## src/rtl/reqack_pkg.sv

```systemverilog
// Shared types and constants for the buffered four-phase req/ack FIFO stage.
package reqack_pkg;

    typedef enum logic [1:0] {
        ST_IDLE     = 2'd0,
        ST_REQ      = 2'd1,
        ST_ACK_WAIT = 2'd2
    } reqack_out_state_e;

    localparam int REQACK_SYNC_STAGES = 2;

endpackage

```

## src/rtl/reqack_sync.sv

```systemverilog
// Single-bit multi-flop synchronizer with asynchronous active-low reset to 0.
module reqack_sync #(
    parameter int STAGES = 2
) (
    input  logic clk,
    input  logic rst_n,
    input  logic d,
    output logic q
);

    logic [STAGES-1:0] sync_q;

    always_ff @(posedge clk or negedge rst_n) begin
        if (!rst_n) begin
            sync_q <= '0;
        end else begin
            sync_q <= {sync_q[STAGES-2:0], d};
        end
    end

    assign q = sync_q[STAGES-1];

endmodule

```

## src/rtl/reqack_fifo.sv

```systemverilog
// Buffered four-phase req/ack stage: acks producers on store, replays entries to the consumer.
// Define REQACK_FIFO_SYNC_EN to put 2-flop synchronizers on in_req and out_ack.
module reqack_fifo
    import reqack_pkg::*;
#(
    parameter  int DWIDTH = 1,
    parameter  int DEPTH  = 4,
    localparam int AWIDTH = $clog2(DEPTH)
) (
    input  logic              clk,
    input  logic              rst_n,
    input  logic              in_req,
    output logic              in_ack,
    input  logic [DWIDTH-1:0] in_dat,
    output logic              out_req,
    input  logic              out_ack,
    output logic [DWIDTH-1:0] out_dat,
    output logic [AWIDTH:0]   level,
    output reqack_out_state_e state_dbg
);

    // Handshake semantics: each port is four-phase. A request rises with data
    // stable, the acknowledge rises once the data is taken, the request falls,
    // then the acknowledge falls; a new request may only follow that.

    localparam logic [AWIDTH:0] LEVEL_FULL = (AWIDTH+1)'(DEPTH);

    logic              in_req_i;
    logic              out_ack_i;
    logic [DWIDTH-1:0] mem [DEPTH];
    logic [AWIDTH-1:0] wr_ptr;
    logic [AWIDTH-1:0] rd_ptr;
    reqack_out_state_e state;
    logic              full;
    logic              empty;
    logic              push;
    logic              pop;

`ifdef REQACK_FIFO_SYNC_EN
    reqack_sync #(.STAGES(REQACK_SYNC_STAGES)) u_sync_in_req (
        .clk   (clk),
        .rst_n (rst_n),
        .d     (in_req),
        .q     (in_req_i)
    );

    reqack_sync #(.STAGES(REQACK_SYNC_STAGES)) u_sync_out_ack (
        .clk   (clk),
        .rst_n (rst_n),
        .d     (out_ack),
        .q     (out_ack_i)
    );
`else
    assign in_req_i  = in_req;
    assign out_ack_i = out_ack;
`endif

    assign full      = (level == LEVEL_FULL);
    assign empty     = (level == '0);
    assign push      = in_req_i && !in_ack && !full;
    assign pop       = (state == ST_IDLE) && !empty;
    assign state_dbg = state;

    // Storage is not reset: a cleared level makes stale entries unreachable.
    always_ff @(posedge clk) begin
        if (push) begin
            mem[wr_ptr] <= in_dat;
        end
    end

    always_ff @(posedge clk or negedge rst_n) begin
        if (!rst_n) begin
            wr_ptr <= '0;
            in_ack <= 1'b0;
        end else if (push) begin
            wr_ptr <= wr_ptr + 1'b1;
            in_ack <= 1'b1;
        end else if (!in_req_i && in_ack) begin
            in_ack <= 1'b0;
        end
    end

    always_ff @(posedge clk or negedge rst_n) begin
        if (!rst_n) begin
            state   <= ST_IDLE;
            out_req <= 1'b0;
            out_dat <= '0;
            rd_ptr  <= '0;
        end else begin
            case (state)
                ST_IDLE: begin
                    if (!empty) begin
                        out_dat <= mem[rd_ptr];
                        rd_ptr  <= rd_ptr + 1'b1;
                        out_req <= 1'b1;
                        state   <= ST_REQ;
                    end
                end
                ST_REQ: begin
                    if (out_ack_i) begin
                        out_req <= 1'b0;
                        state   <= ST_ACK_WAIT;
                    end
                end
                ST_ACK_WAIT: begin
                    if (!out_ack_i) begin
                        state <= ST_IDLE;
                    end
                end
                default: begin
                    out_req <= 1'b0;
                    state   <= ST_IDLE;
                end
            endcase
        end
    end

    // A simultaneous push and pop leaves the count alone while both pointers move.
    always_ff @(posedge clk or negedge rst_n) begin
        if (!rst_n) begin
            level <= '0;
        end else begin
            case ({push, pop})
                2'b10:   level <= level + 1'b1;
                2'b01:   level <= level - 1'b1;
                default: level <= level;
            endcase
        end
    end

    a_no_push_full: assert property (@(posedge clk) disable iff (!rst_n) !(push && full));
    a_no_pop_empty: assert property (@(posedge clk) disable iff (!rst_n) !(pop && empty));
    a_level_range:  assert property (@(posedge clk) disable iff (!rst_n) level <= LEVEL_FULL);

endmodule

```

## config.mk

```make
export PLATFORM = ihp-sg13g2
export DESIGN_NAME = reqack_fifo
export DESIGN_NICKNAME = d
export VERILOG_FILES = /design/src/rtl/reqack_pkg.sv /design/src/rtl/reqack_sync.sv /design/src/rtl/reqack_fifo.sv
export SDC_FILE = /design/constraint.sdc
export NUM_CORES = 1
export LEC_CHECK = 0
export ABC_AREA = 1
export BUFFER_PORTS_ARGS = -buffer_cell sg13g2_buf_2
export CORE_AREA = 18 18 81 84
export CTS_BUF_LIST = sg13g2_buf_8 sg13g2_buf_16
export CTS_CLUSTER_DIAMETER = 150
export CTS_CLUSTER_SIZE = 8
export DETAILED_ROUTE_END_ITERATION = 6
export DIE_AREA = 0 0 99 102
export PLACE_DENSITY = 0.54
export SETUP_SLACK_MARGIN = 0.2
export SKIP_CTS_REPAIR_TIMING = 1
export SLEW_MARGIN = 20
export SYNTH_ARGS = -nofsm -noshare
export SYNTH_HDL_FRONTEND = slang
export SYNTH_SLANG_ARGS = --single-unit
```

## constraint.sdc

```tcl
create_clock -name clk -period 0.93 [get_ports clk]
set_input_delay 0.0465 -clock clk [delete_from_list [all_inputs] [get_ports clk]]
set_output_delay 0.0465 -clock clk [all_outputs]
set_load 0.02 [all_outputs]
```

==> summary.md <==
| Metric | Value |
|---|---|
| Status | `finished clean` |
| Simple-Gate Fraction of Synth Area | `0.294` |
| TritonRoute pass-1 iters | `4` |
| Layout cell share with drive strength beyond 1 | `0.354` |
| CP max stage cell | `dfrbpq_2` |
| Vias | `683` |
| Synth Register Bits | `16` |
| Chip width | `99 microns` |
| Total GRT Usage | `0.0349` |
| Tightest Pin Transition | `0.133 ns` |
| Most frequent cell after synthesis | `nand2_1` |
| Area growth, synth to finish | `28.6%` |
| GPL Wtd Cong | `0.454` |
| Tcrit/Tclk final | `0.892` |
| Min Tclk post-route | `0.830 ns` |
| I/O pins | `13` |
| # DRC | `0` |
| Core area | `4010 sq um` |
| Dominant cell type by area after synthesis | `dfrbpq_1` |
| Power density over the cells | `1760 nW/um^2` |
| Synth unique cells | `20` |
| Largest net degree at the start of global routing | `9` |
| Pins over their fanout limit | `0` |
| Number of vias per cell | `5.25` |
| Delay-heaviest family, CP | `simple AND/OR/NAND/NOR gates` |
| Critical Path End Type | `flip-flop` |
| RSZ-0062 raised after global routing | `true` |
| Clock buffer depth | `2` |
| Leakage | `144 nW` |
| Arrival time at the worst endpoint | `0.85 ns` |
| Post-synthesis compound-gate area fraction | `0.0809` |
| VDD IR-drop max | `0.0231 V` |
| H-Tree Level Count | `2` |
| TritonCTS Buffers | `5` |
| Post-synthesis xor/xnor area fraction | `0.0399` |
| Total gr overflow | `0` |
| Final Setup Violations | `0` |
| Maximum fanout along the worst path | `6` |
| Number of global-route vias before repair | `618` |
| Max Cap Viol | `0` |
| Clk slew on worst S/H paths | `0.02 ns` |
| Worst Path Required | `0.95 ns` |
| Initial DRC Count | `37` |
| Nets@finish | `134` |
| Post-DR wirelength/cell | `18.2 microns` |
| Ys Warns | `1` |
| # diodes | `0` |
| Top cells by count, synth | `20 x nand2_1, 16 x dfrbpq_1, 10 x inv_1, 6 x nor2_1` |
| Top cells by area, synth | `dfrbpq_1 54%, nand2_1 10%, xnor2_1 4.0%` |
| Setup crit start kind | `flip-flop` |
| Hold Path Class | `input pin to flip-flop` |
| # fillers | `247` |
| Mapped Avg Cell Area | `15.8 sq um` |
| Die ar. | `10,100 sq um` |
| Clock skew | `0.00166 ns` |
| Fmax | `1.20 GHz` |
| Post-DP HPWL | `1690 microns` |
| Mapped cell area | `1460 sq um` |
| Crit path cell chain | `nor2_2 -> buf_1 -> a21oi_2 -> nand2_2 -> nand3_1 -> nand2_1` |
| Clock tree from TritonCTS | `done` |
| Clock latency on the worst-skew pair | `0.14 ns` |
| Post-route ant nets | `0` |
| Max incr delay on CP | `0.18 ns` |
| Slew Viols, Final | `0` |
| Fin Setup TNS | `0 ns` |
| Synth Flop Type | `dfrbpq_1` |
| CTS sink count | `16` |
| Fin Hold WS | `0.0699 ns` |
| Final hold vios | `0` |
| CTS Root Cell | `buf_8` |
| Area share of the largest cell type after synthesis | `0.538` |
| Post-synthesis sequential area ratio | `0.538` |
| Syn Inst Count | `92` |
| Initial core utilization | `0.363` |
| Die height | `102 microns` |
| Slew Limit Headroom | `0.947` |
| Inserted tap cell count | `0` |
| CP Class | `flip-flop to flip-flop` |
| Largest family of logic cells by synthesized area | `simple AND/OR/NAND/NOR gates` |
| Port Buf Inserts | `12` |
| First-pass GRT wire length | `3660 microns` |
| Buf+Inv Stages, Crit Path | `1` |
| Post-Route WL | `2370 microns` |
| Initial antenna violation count | `0` |
| Mux share of post-synthesis cell area | `0` |
| Site Rows | `17` |
-- cell usage in the layout, fill, tap and decap left out --
master | Yosys | layout
nand2_1 | 20 | 15
nor2_2 | 4 | 4
nor3_2 | 1 | 1
inv_1 | 10 | 11
nand3_1 | 5 | 5
xnor2_1 | 4 | 4
nand2_2 | 5 | 10
buf_8 | 0 | 5
inv_2 | 1 | 3
dfrbpq_1 | 16 | 12
nor2_1 | 6 | 6
nand2b_1 | 4 | 4
a21o_1 | 3 | 3
a21oi_1 | 2 | 1
buf_2 | 0 | 15
a21oi_2 | 1 | 2
tiehi | 1 | 4
o21ai_1 | 4 | 4
buf_1 | 0 | 12
a22oi_1 | 1 | 1
dfrbpq_2 | 0 | 4
nor2b_2 | 1 | 2
nand4_1 | 2 | 2
-- report_power, final --
group | internal [mW] | switching (mW)
Clock | 0.405 | 0.196
Combinational | 0.508 | 0.624
Sequential | 1.41 | 0.145
Total | 2.32 | 0.965
-- through the flow --
step / area (sq um) / power (mW) / util / worst slack, ns / std cells
global placement: 1610 / 2.53 / 0.402 / 0.0643 / 109
detailed placement: 1610 / 2.54 / 0.402 / 0.0594 / 109
global route: 1870 / 3.50 / 0.467 / 0.0494 / 130
finish: 1870 / 3.29 / 0.467 / 0.100 / 130
CTS: 1750 / 3.16 / 0.436 / 0.0534 / 117
floorplan: 1490 / 2.26 / - / 0.130 / 95
-- logic make-up (layout without fill, tap and decap cells) --
kind of cell | count (synthesis) | count (layout)
other cells | 1 | 4
xor+xnor | 4 | 4
simple gates | 49 | 49
flops | 16 | 16
buf+inv | 11 | 46
compound gates | 11 | 11
-- worst reg2reg max path, stage delays in order, from the launching register on --
cell      delay (ns)
dfrbpq_2        0.18
nor2_2          0.12
buf_1           0.11
a21oi_2         0.08
nand2_2         0.09
nand3_1         0.09
nand2_1         0.05
-- layout make-up --
class                   instances  area [sq um]  share of cell area
flip-flops and latches         16           791               0.422
repair buffers                 27           223               0.119
multi-input cells              64           631               0.337
tie cells                       4          29.0              0.0155
clock buffers                   5           118              0.0629
inverters                      11          65.3              0.0348
clock inverters                 3          16.3             0.00871
-- state kept, by name, summed over array words and instances, names as in the netlist --
register	count
in_ack	1
level	3
mem	4
out_dat	1
out_req	1
rd_ptr	2
state_dbg	2
wr_ptr	2
-- per-layer routing --
metal	GRT usage	vias up	share of wire	routed length [microns]
Metal5	0	-	0	0
Metal4	0.00282	0	0.035	84
Metal3	0.0543	17	0.40	945
Metal2	0.0860	294	0.57	1340
Metal1	-	372	-	-
-- final timing paths --
check	from	end	slack, ns	depth (start not counted)
worst max-delay path	level[0]	level[0]	0.10	6
worst min-delay path	out_ack	state_dbg[1]	0.07	3
worst max register to register	level[0]	level[0]	0.10	6
worst min register to register	wr_ptr[0]	wr_ptr[0]	0.28	1
max in group asynchronous	rst_n	out_dat	0.60	2
min in group asynchronous	rst_n	level[1]	0.12	1
Note: power is estimated with default switching activity, not from simulation.
